$ cat src/rtl/ldpc_wb_pkg.sv
// Shared types and constants for the ldpcEncDec Wishbone initiator.
package ldpc_wb_pkg;

    // Initiator FSM states.
    typedef enum logic [1:0] {
        ST_IDLE = 2'd0,
        ST_BUS  = 2'd1,
        ST_RESP = 2'd2
    } state_t;

    // ldpcEncDec register map.
    localparam logic [31:0] LDPC_BASE = 32'h3000_0000;
    localparam int          LDPC_MM   = 'ha8;
    localparam int          LDPC_NN   = 'hd0;
    localparam int          SUM_LEN   = 32;

    // Default ack wait bound, in cycles with stb high.
    localparam int DEFAULT_TIMEOUT = 255;

endpackage

$ cat src/rtl/ldpc_wb_master_if.sv
// Wishbone classic bus between the initiator and the ldpcEncDec slave port.
interface ldpc_wb_master_if #(
    parameter int ADDR_W = 32,
    parameter int DATA_W = 32
);
    localparam int SEL_W = DATA_W / 8;

    logic              wbm_cyc_o;
    logic              wbm_stb_o;
    logic              wbm_we_o;
    logic [SEL_W-1:0]  wbm_sel_o;
    logic [ADDR_W-1:0] wbm_adr_o;
    logic [DATA_W-1:0] wbm_dat_o;
    logic              wbm_ack_i;
    logic [DATA_W-1:0] wbm_dat_i;

    // A transfer is live while cyc & stb are high; the slave answers with a
    // single-cycle ack (plus read data). adr/dat/sel/we are only meaningful
    // while cyc & stb are high.
    modport master (
        output wbm_cyc_o, wbm_stb_o, wbm_we_o, wbm_sel_o, wbm_adr_o, wbm_dat_o,
        input  wbm_ack_i, wbm_dat_i
    );

    modport slave (
        input  wbm_cyc_o, wbm_stb_o, wbm_we_o, wbm_sel_o, wbm_adr_o, wbm_dat_o,
        output wbm_ack_i, wbm_dat_i
    );

endinterface

$ cat src/rtl/ldpc_wb_master_timeout_cnt.sv
// Saturating ack-wait counter; expired fires on the cycle whose increment
// would reach TIMEOUT. TIMEOUT = 0 disables expiry.
module wb_timeout_cnt
    import ldpc_wb_pkg::*;
#(
    parameter int TIMEOUT = DEFAULT_TIMEOUT
) (
    input  logic clk,
    input  logic rst,
    input  logic clr,
    input  logic en,
    output logic expired
);
    localparam int            CW   = (TIMEOUT < 1) ? 1 : $clog2(TIMEOUT + 1);
    localparam logic [CW-1:0] LAST = CW'(TIMEOUT - 1);
    localparam logic [CW-1:0] SAT  = (TIMEOUT == 0) ? {CW{1'b1}} : CW'(TIMEOUT);

    logic [CW-1:0] cnt;

    // Count enabled cycles, holding at the saturation value.
    always_ff @(posedge clk or posedge rst) begin
        if (rst)
            cnt <= '0;
        else if (clr)
            cnt <= '0;
        else if (en && cnt != SAT)
            cnt <= cnt + 1'b1;
    end

    assign expired = (TIMEOUT != 0) && en && (cnt == LAST);

endmodule

$ cat src/rtl/ldpc_wb_master.sv
// Wishbone classic initiator: one outstanding single transfer per command,
// bounded ack wait, response held until consumed.
module ldpc_wb_master
    import ldpc_wb_pkg::*;
#(
    parameter int ADDR_W  = 32,
    parameter int DATA_W  = 32,
    parameter int TIMEOUT = DEFAULT_TIMEOUT,
    localparam int SEL_W  = DATA_W / 8
) (
    input  logic              wb_clk_i,
    input  logic              wb_rst_i,
    input  logic              cmd_valid,
    output logic              cmd_ready,
    input  logic              cmd_we,
    input  logic [ADDR_W-1:0] cmd_adr,
    input  logic [DATA_W-1:0] cmd_dat,
    input  logic [SEL_W-1:0]  cmd_sel,
    output logic              rsp_valid,
    input  logic              rsp_ready,
    output logic [DATA_W-1:0] rsp_dat,
    output logic              rsp_err,
    output logic              busy,
    output state_t            dbg_state,
    ldpc_wb_master_if.master  wb
);
    state_t            state, state_n;
    logic              tmo_clr, tmo_en, tmo_expired;
    logic              cyc_q, we_q;
    logic [SEL_W-1:0]  sel_q;
    logic [ADDR_W-1:0] adr_q;
    logic [DATA_W-1:0] dat_q;

    wb_timeout_cnt #(.TIMEOUT(TIMEOUT)) u_tmo (
        .clk     (wb_clk_i),
        .rst     (wb_rst_i),
        .clr     (tmo_clr),
        .en      (tmo_en),
        .expired (tmo_expired)
    );

    // State register.
    always_ff @(posedge wb_clk_i or posedge wb_rst_i) begin
        if (wb_rst_i) state <= ST_IDLE;
        else          state <= state_n;
    end

    // Next state, command acceptance and timeout counter control.
    always_comb begin
        state_n   = state;
        cmd_ready = (state == ST_IDLE);
        tmo_clr   = 1'b0;
        tmo_en    = 1'b0;
        case (state)
            ST_IDLE: if (cmd_valid) begin
                state_n = ST_BUS;
                tmo_clr = 1'b1;
            end
            ST_BUS: begin
                tmo_en = !wb.wbm_ack_i;
                // Ack takes priority over a simultaneous expiry.
                if (wb.wbm_ack_i || tmo_expired) state_n = ST_RESP;
            end
            ST_RESP: if (rsp_ready) state_n = ST_IDLE;
            default: state_n = ST_IDLE;
        endcase
    end

    // Registered bus controls, request registers and response buffer.
    always_ff @(posedge wb_clk_i or posedge wb_rst_i) begin
        if (wb_rst_i) begin
            cyc_q     <= 1'b0;
            we_q      <= 1'b0;
            sel_q     <= '0;
            adr_q     <= '0;
            dat_q     <= '0;
            rsp_valid <= 1'b0;
            rsp_dat   <= '0;
            rsp_err   <= 1'b0;
            busy      <= 1'b0;
        end else begin
            cyc_q     <= (state_n == ST_BUS);
            rsp_valid <= (state_n == ST_RESP);
            busy      <= (state_n != ST_IDLE);
            if (state == ST_IDLE && cmd_valid) begin
                we_q  <= cmd_we;
                sel_q <= cmd_sel;
                adr_q <= cmd_adr;
                dat_q <= cmd_dat;
            end
            if (state == ST_BUS) begin
                if (wb.wbm_ack_i) begin
                    rsp_dat <= we_q ? '0 : wb.wbm_dat_i;
                    rsp_err <= 1'b0;
                end else if (tmo_expired) begin
                    rsp_dat <= '0;
                    rsp_err <= 1'b1;
                end
            end
        end
    end

    assign wb.wbm_cyc_o = cyc_q;
    assign wb.wbm_stb_o = cyc_q;
    assign wb.wbm_we_o  = we_q;
    assign wb.wbm_sel_o = sel_q;
    assign wb.wbm_adr_o = adr_q;
    assign wb.wbm_dat_o = dat_q;
    assign dbg_state    = state;

endmodule

$ cat src/flat_wrapper.sv
// flat-port wrapper written by rule: the top's interface ports become plain ports
module ldpc_wb_master_flat import ldpc_wb_pkg::*;
#(
    parameter int ADDR_W  = 32,
    parameter int DATA_W  = 32,
    parameter int TIMEOUT = DEFAULT_TIMEOUT,
    localparam int SEL_W  = DATA_W / 8
)
  (wb_clk_i, wb_rst_i, cmd_valid, cmd_ready, cmd_we, cmd_adr, cmd_dat, cmd_sel, rsp_valid, rsp_ready, rsp_dat, rsp_err, busy, dbg_state, wb_wbm_cyc_o, wb_wbm_stb_o, wb_wbm_we_o, wb_wbm_sel_o, wb_wbm_adr_o, wb_wbm_dat_o, wb_wbm_ack_i, wb_wbm_dat_i);
  ldpc_wb_master_if #(.ADDR_W(ADDR_W), .DATA_W(DATA_W)) wb_i ();
  input  logic wb_clk_i;
  input  logic wb_rst_i;
  input  logic cmd_valid;
  output logic cmd_ready;
  input  logic cmd_we;
  input  logic [ADDR_W-1:0] cmd_adr;
  input  logic [DATA_W-1:0] cmd_dat;
  input  logic [SEL_W-1:0] cmd_sel;
  output logic rsp_valid;
  input  logic rsp_ready;
  output logic [DATA_W-1:0] rsp_dat;
  output logic rsp_err;
  output logic busy;
  output state_t dbg_state;
  output wire logic [$bits(wb_i.wbm_cyc_o)-1:0] wb_wbm_cyc_o;
  output wire logic [$bits(wb_i.wbm_stb_o)-1:0] wb_wbm_stb_o;
  output wire logic [$bits(wb_i.wbm_we_o)-1:0] wb_wbm_we_o;
  output wire logic [$bits(wb_i.wbm_sel_o)-1:0] wb_wbm_sel_o;
  output wire logic [$bits(wb_i.wbm_adr_o)-1:0] wb_wbm_adr_o;
  output wire logic [$bits(wb_i.wbm_dat_o)-1:0] wb_wbm_dat_o;
  input wire logic [$bits(wb_i.wbm_ack_i)-1:0] wb_wbm_ack_i;
  input wire logic [$bits(wb_i.wbm_dat_i)-1:0] wb_wbm_dat_i;
  assign wb_wbm_cyc_o = wb_i.wbm_cyc_o;
  assign wb_wbm_stb_o = wb_i.wbm_stb_o;
  assign wb_wbm_we_o = wb_i.wbm_we_o;
  assign wb_wbm_sel_o = wb_i.wbm_sel_o;
  assign wb_wbm_adr_o = wb_i.wbm_adr_o;
  assign wb_wbm_dat_o = wb_i.wbm_dat_o;
  assign wb_i.wbm_ack_i = wb_wbm_ack_i;
  assign wb_i.wbm_dat_i = wb_wbm_dat_i;
  ldpc_wb_master #(.ADDR_W(ADDR_W), .DATA_W(DATA_W), .TIMEOUT(TIMEOUT)) u_core (.wb_clk_i(wb_clk_i), .wb_rst_i(wb_rst_i), .cmd_valid(cmd_valid), .cmd_ready(cmd_ready), .cmd_we(cmd_we), .cmd_adr(cmd_adr), .cmd_dat(cmd_dat), .cmd_sel(cmd_sel), .rsp_valid(rsp_valid), .rsp_ready(rsp_ready), .rsp_dat(rsp_dat), .rsp_err(rsp_err), .busy(busy), .dbg_state(dbg_state), .wb(wb_i));
endmodule
$ cat config.mk
export PLATFORM = asap7
export DESIGN_NAME = ldpc_wb_master_flat
export DESIGN_NICKNAME = d
export VERILOG_FILES = /design/src/rtl/ldpc_wb_pkg.sv /design/src/rtl/ldpc_wb_master_if.sv /design/src/rtl/ldpc_wb_master_timeout_cnt.sv /design/src/rtl/ldpc_wb_master.sv /design/src/flat_wrapper.sv
export SDC_FILE = /design/constraint.sdc
export NUM_CORES = 1
export LEC_CHECK = 0
export BUFFER_PORTS_ARGS = -buffer_cell BUFx4_ASAP7_75t_R
export CAP_MARGIN = 20
export CELL_PAD_IN_SITES_DETAIL_PLACEMENT = 1
export CELL_PAD_IN_SITES_GLOBAL_PLACEMENT = 1
export CORE_MARGIN = 2.5
export CORE_UTILIZATION = 41
export CORNER = WC
export CTS_BUF_LIST = BUFx8_ASAP7_75t_R
export DETAILED_ROUTE_END_ITERATION = 12
export PLACE_DENSITY = 0.81
export SLEW_MARGIN = 15
export SYNTH_ARGS = -nofsm -noshare
export SYNTH_HDL_FRONTEND = slang
export SYNTH_HIERARCHICAL = 1
export SYNTH_MINIMUM_KEEP_SIZE = 0
export SYNTH_SLANG_ARGS = --single-unit
$ cat constraint.sdc
# times in ps, capacitances in fF
create_clock -name wb_clk_i -period 590 [get_ports wb_clk_i]
set_input_delay 29.5 -clock wb_clk_i [delete_from_list [all_inputs] [get_ports wb_clk_i]]
set_output_delay 29.5 -clock wb_clk_i [all_outputs]
set_load 1 [all_outputs]
After elaboration in Yosys (flattened, before gate mapping) --
Index checks and enable logic that the tools add are counted.
Word-level totals: register bits after elaboration 115, bits of input ports 106, output and inout port bits 109
Operators by class: $add $sub $neg 1, mux-type cells 14, reduce and logical (&&, ||, !) cells 10, equality and inequality tests 6
Operators with widths (number):
- $mux 32 | 3
- $mux 8 | 2
- $add 8x1->8 const B | 1
- $eq 8x8->1 const B | 1
- $ne 8x8->1 const B | 1
- $mux 2 | 3
- $pmux 2 s3 | 1
- $reduce_bool 2->1 | 3
- $mux 1 | 5
- $eq 2x1->1 const B | 2
- $eq 2x2->1 const B | 2
- $logic_and 1x1->1 | 3
- $logic_not 2->1 | 1
- $reduce_and 2->1 | 1
- $logic_not 1->1 | 1
- $logic_or 1x1->1 | 1

Depth between registers and ports, before layout --
Gate-level depths: netlist of run 1.
depth in word-level cells 7, depth in mapped cells 11, gate-level depth less buffers 8

Modules after synthesis --
Netlist of run 1, hierarchy kept.
Modules (own cells, without submodules):
- ldpc_wb_master | cells each 465, area each 70.509 sq um, times used 1
- wb_timeout_cnt | cells each 46, area each 6.546 sq um, times used 1

Worst setup path before layout of run 1 --
No wires, ideal clock.
kind register -> register, start point reg u_core/rsp_valid (netlist name), end point reg u_core.rsp_valid, setup time 35.9 ps, arrival time 518.1 ps, buffers on the path 3, period minus slack after synthesis 554.0 ps, stages on the path, launching flop included 11, slack 36.0 ps, required time 554.1 ps, cells stage by stage DFFASRHQNx1 -> BUFx3 -> BUFx3 -> AND3x1 -> INVx1 -> OR5x1 -> INVx1 -> NOR2x1 -> OR3x1 -> BUFx6f -> NAND2x1
RTL lines:
- to (signal assigned) | RTL line ldpc_wb_master.sv:83 | rsp_valid <= (state_n == ST_RESP);
- to (decl) | RTL line ldpc_wb_master.sv:19 | output logic rsp_valid,

Worst setup path in the final report of run 1 --
start point reg u_core.u_tmo.cnt[4], end point reg u_core.rsp_valid
Between the ends: word-level cells in the longest chain between the ends 6
Ends and longest elaborated chain:
- from (decl) | RTL line ldpc_wb_master_timeout_cnt.sv:18 | logic [CW-1:0] cnt;
- from (signal assigned) | RTL line ldpc_wb_master_timeout_cnt.sv:27 | cnt <= cnt + 1'b1;
- $eq 8x8->1 | RTL line ldpc_wb_master_timeout_cnt.sv:30 | assign expired = (TIMEOUT != 0) && en && (cnt == LAST);
- $logic_and 1x1->1 | RTL line ldpc_wb_master_timeout_cnt.sv:30
- net u_core.tmo_expired | RTL line ldpc_wb_master.sv:28 | logic tmo_clr, tmo_en, tmo_expired;
- $logic_or 1x1->1 | RTL line ldpc_wb_master.sv:62 | if (wb.wbm_ack_i || tmo_expired) state_n = ST_RESP;
- $mux 2 | RTL line ldpc_wb_master.sv:62
- $pmux 2 s3 | RTL line ldpc_wb_master.sv:54 | case (state)
- net u_core.state_n[1] | RTL line ldpc_wb_master.sv:27 | state_t state, state_n;
- $eq 2x2->1 | RTL line ldpc_wb_master.sv:83
The timed path passes the listed nets, and every way through them passes these cells. A chain may end at the register's enable or synchronous reset.

==> metrics.md, run 1 <==
| Metric | Value |
|---|---|
| Most frequent cells in the layout | BUFx4 (214), INVx1 (113), DFFASRHQNx1 (113), TIEHIx1 (113), OR2x2 (72) |
| DR DRC count | 0 |
| Final nets | 937 |
| Vias per Instance | 6.23 |
| Relative slew slack | 27.3% |
| Critical path launch point type | flop |
| Core box area | around 180 um2 |
| Die ar. | roughly 350 um2 |
| # clock sinks | 113 |
| Hold Path Class | in2async |
| Reg clk slew, reported paths | 21 ps |
| Worst-path cell chain | OR4x1 > OR5x1 > INVx1 > NOR2x1 > OR3x1 > BUFx3 > NAND2x1 |
| Vias in the first global route | 5876 |
| Period utilization | 90.4% |
| Die Y | 18.7 um |
| Crit path kind | reg2reg |
| Routed WL | 2310 um |
| Syn-to-layout area delta | 39.3% |
| CTS Buffer Depth | 2 |
| # fillers | between 1000 and 1500 |
| Max stage delay on crit path | 123 ps |
| Post-DP HPWL | 1770 um |
| Setup TNS | 0 ps |
| Share of layout cells above drive strength 1 | 48.9% |
| Core Rows | 50 |
| Synthesized instance count | ~500 |
| Buffers on Ports | 214 |
| Status | completed |
| CTS tree | done |
| Post-route antenna net violation count | 0 |
| Ys Warns | 34 |
| Slowest cell on the critical path | DFFASRHQNx1 |
| Adder-cell share of the synthesized area | 0% |
| Fmax | 1880 MHz |
| Cell variety after synth | 30 |
| CP delay by family, top | simple AND/OR/NAND/NOR gates |
| Slew Limit Fails | 0 |
| Leakage dissipation | 1.15 uW |
| Antenna cells | 0 |
| Data required time of the critical path | 640 ps |
| TritonRoute pass-1 iters | 4 |
| Post-synthesis sequential area ratio | roughly 56% |
| Simple-gate portion of the synthesized area | 16.6% |
| Drt first-iter violations | 108 |
| H-tree depth reported by CTS | 4 |
| Buffers & Inverters on Critical Path | 2 |
| Max IR drop VDD | 2.45 mV |
| Clock Skew | ~6 ps |
| Die X | 18.7 um |
| CTS root buf | BUFx8 |
| Gpl congestion | between 0.5 and 0.6 |
| Tot Pwr | ~900 uW |
| Synth Register Bits | 113 |
| Critical path arrival | just under 600 ps |
| Complex-gate fraction of the synthesized area | 14.5% |
| Worst-Margin Slew | around 230 ps |
| Commonest non-fill, non-tap cell in the layout | BUFx4 |
| Tmin final | 533 ps |
| Grt ovf | 0 |
| Synth Area per Inst | 0.151 um2 |
| Wire length per cell | 2.44 um |
| XOR/XNOR Fraction of Synth Area | less than 1% |
| Vias | 5880 |
| Crit path max fanout | 33 |
| Latest clock arrival within the worst-skew pair | 87 ps |
| Main combinational cell family by area after synthesis | simple AND/OR/NAND/NOR gates |
| Setup violations, final | 0 |
| Worst setup EP type | flop |
| Endpoints failing hold | 0 |
| Unrepaired setup endpoints after global routing | no |
| TritonCTS buffer count | 17 |
| GRT Overall Usage | under 10% |
| Synthesized cell area | between 70 and 80 um2 |
| First-pass GRT wire length | approximately 3400 um |
| Postcts setup bufs | 0 |
| PwrDens | 8390 nW/um2 |
| Io pins | around 220 |
| Max_cap viols | 0 |
| Largest net degree at the start of global routing | 70 |
| Starting density of the core | 41.8% |
==> worst register-to-register path, stage delays in order, from the launching register on <==
cell,delay [ps]
DFFASRHQNx1,123
OR4x1,86
OR5x1,77
INVx1,29
NOR2x1,20
OR3x1,50
BUFx3,61
NAND2x1,51
==> path summary, 6_finish.rpt <==
kind	startpoint	endpoint	slack (ps)	cells past startpoint
max	u_core/u_tmo/cnt[4]	u_core/rsp_valid	57	7
min reg2reg	u_core/u_tmo/cnt[7]	u_core/u_tmo/cnt[7]	93	1
max in group asynchronous	wb_rst_i	u_core/wb.wbm_sel_o[0]	399	4
min in group wb_clk_i	cmd_adr[14]	u_core/wb.wbm_adr_o[14]	11	3
min	wb_rst_i	u_core/u_tmo/cnt[4]	10	3
max reg2reg	u_core/u_tmo/cnt[4]	u_core/rsp_valid	57	7
==> flip-flops by register name, summed over array words and instances (netlist names) <==
register,cells
u_core/rsp_dat,32
u_core/wb.wbm_adr_o,32
u_core/wb.wbm_dat_o,32
u_core/u_tmo/cnt,8
u_core/wb.wbm_sel_o,4
u_core/busy,1
u_core/dbg_state,1
u_core/rsp_err,1
u_core/rsp_valid,1
u_core/wb.wbm_we_o,1
==> cell type report <==
cell class | instances | area, um2 | area share [%]
Sequential cell | 113 | 42.8 | 39.9
Multi-Input combinational cell | 245 | 24.2 | 22.5
Timing Repair Buffer | 226 | 22.9 | 21.3
Inverter | 115 | 5.29 | 4.93
Tie cell | 113 | 4.94 | 4.60
Clock buffer | 20 | 3.50 | 3.26
Tap cell | 100 | 2.92 | 2.72
Clock inverter | 12 | 0.802 | 0.747
==> cell usage after synthesis, drive strengths merged <==
master,number,area (um2)
OR3,7,0.612
OA21,71,7.25
NAND3,1,0.292
TIEHI,2,0.0875
XNOR2,1,0.175
DFFASRHQN,113,42.8
BUF,36,4.69
OR2,72,6.30
AND3,5,0.467
AND2,2,0.175
INV,115,5.25
NAND2,5,0.437
NOR2,2,0.175
AND5,32,3.73
AO21,32,2.84
OA211,2,0.233
OR4,5,0.510
AOI211,1,0.175
OAI21,3,0.350
AOI21,3,0.350
OR5,1,0.117
==> routing by layer <==
layer | global-route usage (%) | routed length, um | vias to the layer above
M7 | 0 | 0 | -
M6 | 0 | 0 | 0
M5 | 3.65 | 167 | 2
M4 | 5.93 | 354 | 129
M3 | 14.8 | 1030 | 386
M2 | 14.9 | 751 | 3210
M1 | - | - | 2153
==> per-stage QoR <==
step	hold slack (ps)	util, %	cell area, um2	setup WS (ps)	std cells
6_report	9.93	58.2	107	56.7	944
3_3_place_gp	77.0	55.7	103	75.8	909
2_1_floorplan	27.5	-	81.9	36.0	622
5_1_grt	4.60	58.2	107	48.1	944
3_5_place_dp	79.0	55.7	103	69.0	909
4_1_cts	8.15	58.2	107	66.6	944
==> what timing repair did <==
action,in CTS,in global routing
resized for setup,0,0
hold buffers,3,0
endpoints found under the hold margin,11,0
==> report_power, final <==
group | switching, uW | internal (uW)
sequential | 25.0 | 283
clock | 69.9 | 94.4
combinational | 189 | 239
total | 284 | 616
==> cells by family (layout without fill, tap and decap cells) <==
group / Yosys count / after routing
AOI/OAI and AO/OA: 112 / 112
xor gates and xnor gates: 1 / 1
buffers and inverters: 151 / 373
DFF: 113 / 113
other: 2 / 113
and+or+nand+nor: 132 / 132
(Power assumes the default switching activity.)
==> run 2: changes to the inputs <==
- CORE_UTILIZATION: 41 -> 37
- PLACE_DENSITY: 0.81 -> 0.77
- clock period: 590 -> 478 ps (I/O delays scaled with it)
==> run 2 against run 1 <==
Global-route usage shrank 0.58 points; sequential share of layout area shrank 1.2 points; sequential power grew 23%; first-iteration DRC count grew 16%; via count grew 2.1%; fmax grew 17%; final area grew 3.1%; clock-buffer cell count is the same; wire length grew 2.0%; total power grew 24%; die area grew 7.9%; combinational power grew 26%; critical endpoint is now u_core/rsp_dat[3].
==> metrics.md, run 2 (synthesis results as in run 1) <==
| Metric | Value |
|---|---|
| Max stage delay on crit path | 109 ps (-14 ps) |
| Max_cap viols | 0 (unchanged) |
| Finished layout cell area | 111 um2 (+3.1%) |
| Grt ovf | 0 (unchanged) |
| Largest net degree at the start of global routing | 60 (-14%) |
| Tmin final | 457 ps (-76.5 ps) |
| Syn-to-layout area delta | 43.6% |
| Routed WL | 2350 um (+2.0%) |
| Worst-path cell chain | INVx4 > AND3x1 > INVx2 > OR5x1 > INVx2 > NOR2x1 > OR3x2 > BUFx3 > AO21x1 |
| Clock Skew | 5.38 ps (-0.556 ps) |
| Wire length per cell | 2.38 um (-2.5%) |
| Starting density of the core | 38.2% (-3.6 points) |
| Crit-path most repeated cell | INVx2 |
| Tot Pwr | 1120 uW (+24%) |
| H-tree depth reported by CTS | 4 (unchanged) |
| Buffers on Ports | 214 (unchanged) |
| Hold Path Class | in2reg |
| Core Rows | 52 (+4.0%) |
| Vias per Instance | 6.08 (-2.4%) |
| # clock sinks | 113 (unchanged) |
| Critical path launch point type | flop |
| TritonRoute pass-1 iters | 4 (unchanged) |
| Slowest cell on the critical path | DFFASRHQNx1 |
| CTS Buffer Depth | 2 (unchanged) |
| Fmax | 2190 MHz (+17%) |
| R2r setup slk | 21 ps (-36 ps) |
| Latest clock arrival within the worst-skew pair | 88 ps (about the same) |
| Core box area | 202 um2 (+9.3%) |
| Critical path arrival | 535 ps (-49 ps) |
| Die X | 19.4 um (+3.9%) |
| Crit path max fanout | 14 (-58%) |
| TritonCTS buffer count | 17 (unchanged) |
| Unrepaired setup endpoints after global routing | no |
| Postcts setup bufs | 0 (unchanged) |
| Io pins | 215 (unchanged) |
| Final Util | 54.9% (-3.3 points) |
| Post-route antenna net violation count | 0 (unchanged) |
| Max IR drop VDD | 2.63 mV (+7.5%) |
| Vias in the first global route | 5904 (+0.48%) |
| Data required time of the critical path | 556 ps (-84 ps) |
| Commonest non-fill, non-tap cell in the layout | BUFx4 |
| Final nets | 978 (+4.4%) |
| Reg clk slew, reported paths | 21 ps (about the same) |
| Post-DP HPWL | 1820 um (+2.5%) |
| Status | completed |
| Worst setup EP type | flop |
| CTS root buf | BUFx8 |
| CTS tree | done |
| GRT Overall Usage | 7.35% (-0.58 points) |
| Crit path kind | reg2reg |
| DR DRC count | 0 (unchanged) |
| Period utilization | 95.6% (+5.2 points) |
| Antenna cells | 0 (unchanged) |
| Die ar. | 378 um2 (+7.9%) |
| PwrDens | 10100 nW/um2 (+21%) |
| Setup violations, final | 0 (unchanged) |
| Hold WS | 5.32 ps (-4.61 ps) |
| Most frequent cells in the layout | BUFx4 (214), DFFASRHQNx1 (113), TIEHIx1 (113), INVx1 (110), OR2x2 (72) |
| Relative slew slack | 31.3% (+3.9 points) |
| Placed Cells incl. Taps | 926 (+1.9%) |
| Placed inst area | 104 um2 (+1.2%) |
| Share of layout cells above drive strength 1 | 51.7% (+2.8 points) |
| Drt first-iter violations | 125 (+16%) |
| Worst-Margin Slew | 220 ps (-12.5 ps) |
| Leakage dissipation | 1.20 uW (+4.4%) |
| Die Y | 19.4 um (+3.9%) |
| Gpl congestion | 0.554 (-1.1%) |
| Final std cells w/o fill | 988 (+4.7%) |
| Vias | 6006 (+2.1%) |
| Slew Limit Fails | 0 (unchanged) |
| Endpoints failing hold | 0 (unchanged) |
| First-pass GRT wire length | 3470 um (+1.5%) |
## run 2: worst max-delay path: cells and delay by family, from the launching register on
kind,cells,cell delay [ps]
AOI/OAI and AO/OA,1,40
buffers and inverters,4,101
DFF,1,109
and+or+nand+nor,4,196
## run 2: worst paths after layout
kind | to | cells after the start | start
setup / recovery | u_core/rsp_dat[3] | 9 | u_core/dbg_state[0]
hold / removal | u_core/wb.wbm_dat_o[9] | 3 | cmd_dat[9]
setup reg to reg | u_core/rsp_dat[3] | 9 | u_core/dbg_state[0]
hold reg to reg | u_core/rsp_dat[11] | 2 | u_core/rsp_dat[11]
max in group asynchronous | u_core/wb.wbm_adr_o[16] | 4 | wb_rst_i
min in group asynchronous | u_core/wb.wbm_sel_o[3] | 3 | wb_rst_i
## run 2: cell type report
| type | instances | area [um2] |
|---|---|---|
| Multi-Input combinational cell | 245 | 24.2 |
| Clock inverter | 11 | 0.773 |
| Timing Repair Buffer | 267 | 26.0 |
| Tap cell | 104 | 3.03 |
| Fill cell | 1467 | 91.1 |
| Sequential cell | 113 | 42.8 |
| Inverter | 115 | 5.32 |
| Tie cell | 113 | 4.94 |
| Clock buffer | 20 | 3.50 |
## run 2: power by group
group | switching [uW] | total, uW | internal, uW
Sequential | 28.4 | 378 | 349
Combinational | 237 | 539 | 302
Clock | 86.3 | 203 | 116
Total | 351 | 1120 | 767
## run 2: layer usage
metal / routed length (um) / global-route usage (%)
M2: 765 / 13.2
M3: 1020 / 13.0
M4: 369 / 6.11
M5: 201 / 4.48
M6: 0 / 0
M7: 0 / 0
## run 2: metrics by stage
step                      TNS [ps]  setup slack (ps)
after floorplan              -1214             -49.9
after global placement           0              19.7
after detailed placement         0              13.8
after CTS                        0              7.84
after global routing             0              6.59
final                            0              21.2
## run 2: what timing repair did
action                                  CTS  global route
endpoints found under the setup margin    0            14
gates resized for setup                   0             1
hold buffers                              4            27
hold endpoints to repair                 16            27
==> run 3: changes to the inputs <==
- CORE_UTILIZATION: 37 -> 41
- PLACE_DENSITY: 0.77 -> 0.81
- clock period: 478 -> 455 ps (I/O delays scaled with it)
==> run 3 against run 2 <==
Global-route usage increased by 0.53 points; wire length fell by 2.7%; clock skew increased by 0.42 ps; largest power group unchanged; sequential cell count unchanged; sequential power rose by 5%; highest routed layer unchanged; final area down 1.4%; fmax grew 2.3%.
==> metrics.md, run 3 (synthesis results as in run 1) <==
| Metric | Value |
|---|---|
| Status | completed |
| Post-DP HPWL | 1820 um (+0.45%) |
| Die ar. | 350 um2 (-7.3%) |
| Worst-Margin Slew | 194 ps (-26.2 ps) |
| Finished layout cell area | 109 um2 (-1.4%) |
| Share of layout cells above drive strength 1 | 50.1% (-1.6 points) |
| Buffers on Ports | 214 (unchanged) |
| Commonest non-fill, non-tap cell in the layout | BUFx4 |
| Endpoints failing hold | 0 (unchanged) |
| PwrDens | 10700 nW/um2 (+6.1%) |
| Slew Limit Fails | 0 (unchanged) |
| Relative slew slack | 39.5% (+8.2 points) |
| Tmin final | 446 ps (-10.5 ps) |
| Post-route antenna net violation count | 0 (unchanged) |
| Clock Skew | 5.81 ps (+0.422 ps) |
| Final std cells w/o fill | 961 (-2.7%) |
| Unrepaired setup endpoints after global routing | yes |
| Vias per Instance | 6.15 (+1.1%) |
| H-tree depth reported by CTS | 4 (unchanged) |
| TritonCTS buffer count | 17 (unchanged) |
| Worst-path cell chain | INVx4 > AND3x4 > INVx2 > OR5x1 > INVx2 > NOR2x1 > OR3x2 > BUFx6f > AO21x2 |
| Io pins | 215 (unchanged) |
| Setup violations, final | 0 (unchanged) |
| Critical path arrival | 525 ps (-10 ps) |
| Vias in the first global route | 5930 (+0.44%) |
| Latest clock arrival within the worst-skew pair | 87 ps (about the same) |
| Fmax | 2240 MHz (+2.3%) |
| CTS tree | done |
| Largest net degree at the start of global routing | 55 (-8.3%) |
| Max IR drop VDD | 2.82 mV (+6.9%) |
| # clock sinks | 113 (unchanged) |
| Tot Pwr | 1170 uW (+4.6%) |
| Core box area | 184 um2 (-8.5%) |
| Starting density of the core | 41.8% (+3.6 points) |
| CTS Buffer Depth | 2 (unchanged) |
| Final nets | 955 (-2.4%) |
| Placed inst area | 104 um2 (+0.28%) |
| Max_cap viols | 0 (unchanged) |
| Wire length per cell | 2.38 um (about the same) |
| Vias | 5906 (-1.7%) |
| GRT Overall Usage | 7.88% (+0.53 points) |
| CTS root buf | BUFx8 |
| Gpl congestion | 0.580 (+4.6%) |
| Period utilization | 98.1% (+2.5 points) |
| Max stage delay on crit path | 108 ps (about the same) |
| Postcts setup bufs | 0 (unchanged) |
| Core Rows | 50 (-3.8%) |
| Die X | 18.7 um (-3.7%) |
| Routed WL | 2290 um (-2.7%) |
| Crit-path most repeated cell | INVx2 |
| Crit path max fanout | 19 (+5) |
| Hold Path Class | in2reg |
| Drt first-iter violations | 109 (-13%) |
| Syn-to-layout area delta | 41.6% |
| Critical path launch point type | flop |
| First-pass GRT wire length | 3420 um (-1.5%) |
| Grt ovf | 0 (unchanged) |
| Most frequent cells in the layout | BUFx4 (214), INVx1 (114), DFFASRHQNx1 (113), TIEHIx1 (113), OR2x2 (72) |
| Data required time of the critical path | 533 ps (-23 ps) |
| DR DRC count | 0 (unchanged) |
| R2r setup slk | 9 ps (-13 ps) |
| Leakage dissipation | 1.19 uW (-1.1%) |
| TritonRoute pass-1 iters | 4 (unchanged) |
| Crit path kind | reg2reg |
| Slowest cell on the critical path | DFFASRHQNx1 |
| Placed Cells incl. Taps | 923 (-0.32%) |
| Reg clk slew, reported paths | 20 ps (about the same) |
| Worst setup EP type | flop |
| Antenna cells | 0 (unchanged) |
| Die Y | 18.7 um (-3.7%) |
[run 3: cell count changes in the layout (fill, tap and decap cells not counted), moves of 3 or more]
cell | before | now
INVx4 | 6 | 2
INVx1 | 110 | 114
BUFx6f | 2 | 8
BUFx2 | 44 | 19
BUFx3 | 5 | 2
[run 3: per-layer routing]
layer	global-route usage [%]	vias up	wire, um
M3	14.5	385	995
M2	14.8	3204	771
M4	6.06	128	350
M6	0	0	0
M7	0	-	0
M5	3.75	0	173
M1	-	2189	-
[run 3: worst paths after layout]
| kind | depth (start not counted) | endpoint | from |
|---|---|---|---|
| max in group asynchronous | 4 | u_core/rsp_dat[8] | wb_rst_i |
| max reg2reg | 9 | u_core/rsp_dat[17] | u_core/dbg_state[0] |
| min in group asynchronous | 3 | u_core/wb.wbm_we_o | wb_rst_i |
| min | 3 | u_core/wb.wbm_dat_o[7] | cmd_dat[7] |
| min reg2reg | 2 | u_core/rsp_dat[14] | u_core/rsp_dat[14] |
| max | 9 | u_core/rsp_dat[17] | u_core/dbg_state[0] |
[run 3: timing repair]
item	CTS	global route
endpoints found under the hold margin	29	3
pin swaps	0	0
hold buffers	4	3
resized for setup	1	2
endpoints found under the setup margin	10	33
[run 3: power by group]
group          internal (uW)  total (uW)  leakage [uW]  switching, uW
sequential               367         397         0.273           29.7
clock                    120         204        0.0727           84.2
combinational            320         570         0.843            249
total                    807        1170          1.19            363
[run 3: worst max-delay path, delay by kind of cell, from the launching register on]
kind | cells | cell delay [ps]
and+or+nand+nor | 4 | 194
buffers and inverters | 4 | 91
DFF | 1 | 108
AOI/OAI and AO/OA | 1 | 42
[run 3: layout make-up]
type / count / area [um2]
Clock buffer: 20 / 3.50
Clock inverter: 11 / 0.598
Fill cell: 1345 / 75.3
Inverter: 115 / 5.32
Multi-Input combinational cell: 245 / 24.3
Sequential cell: 113 / 42.8
Tap cell: 100 / 2.92
Tie cell: 113 / 4.94
Timing Repair Buffer: 244 / 24.7
[run 3: through the flow]
stage	hold WS (ps)	TNS, ps	util, %	worst slack, ps
6_report	5.45	0	59.2	8.67
5_1_grt	0.149	-12.6	59.2	-4.30
4_1_cts	1.23	0	59.0	0.743
3_5_place_dp	70.9	0	56.6	1.90
3_3_place_gp	70.4	0	56.6	4.32
2_1_floorplan	20.8	-1973	-	-72.9
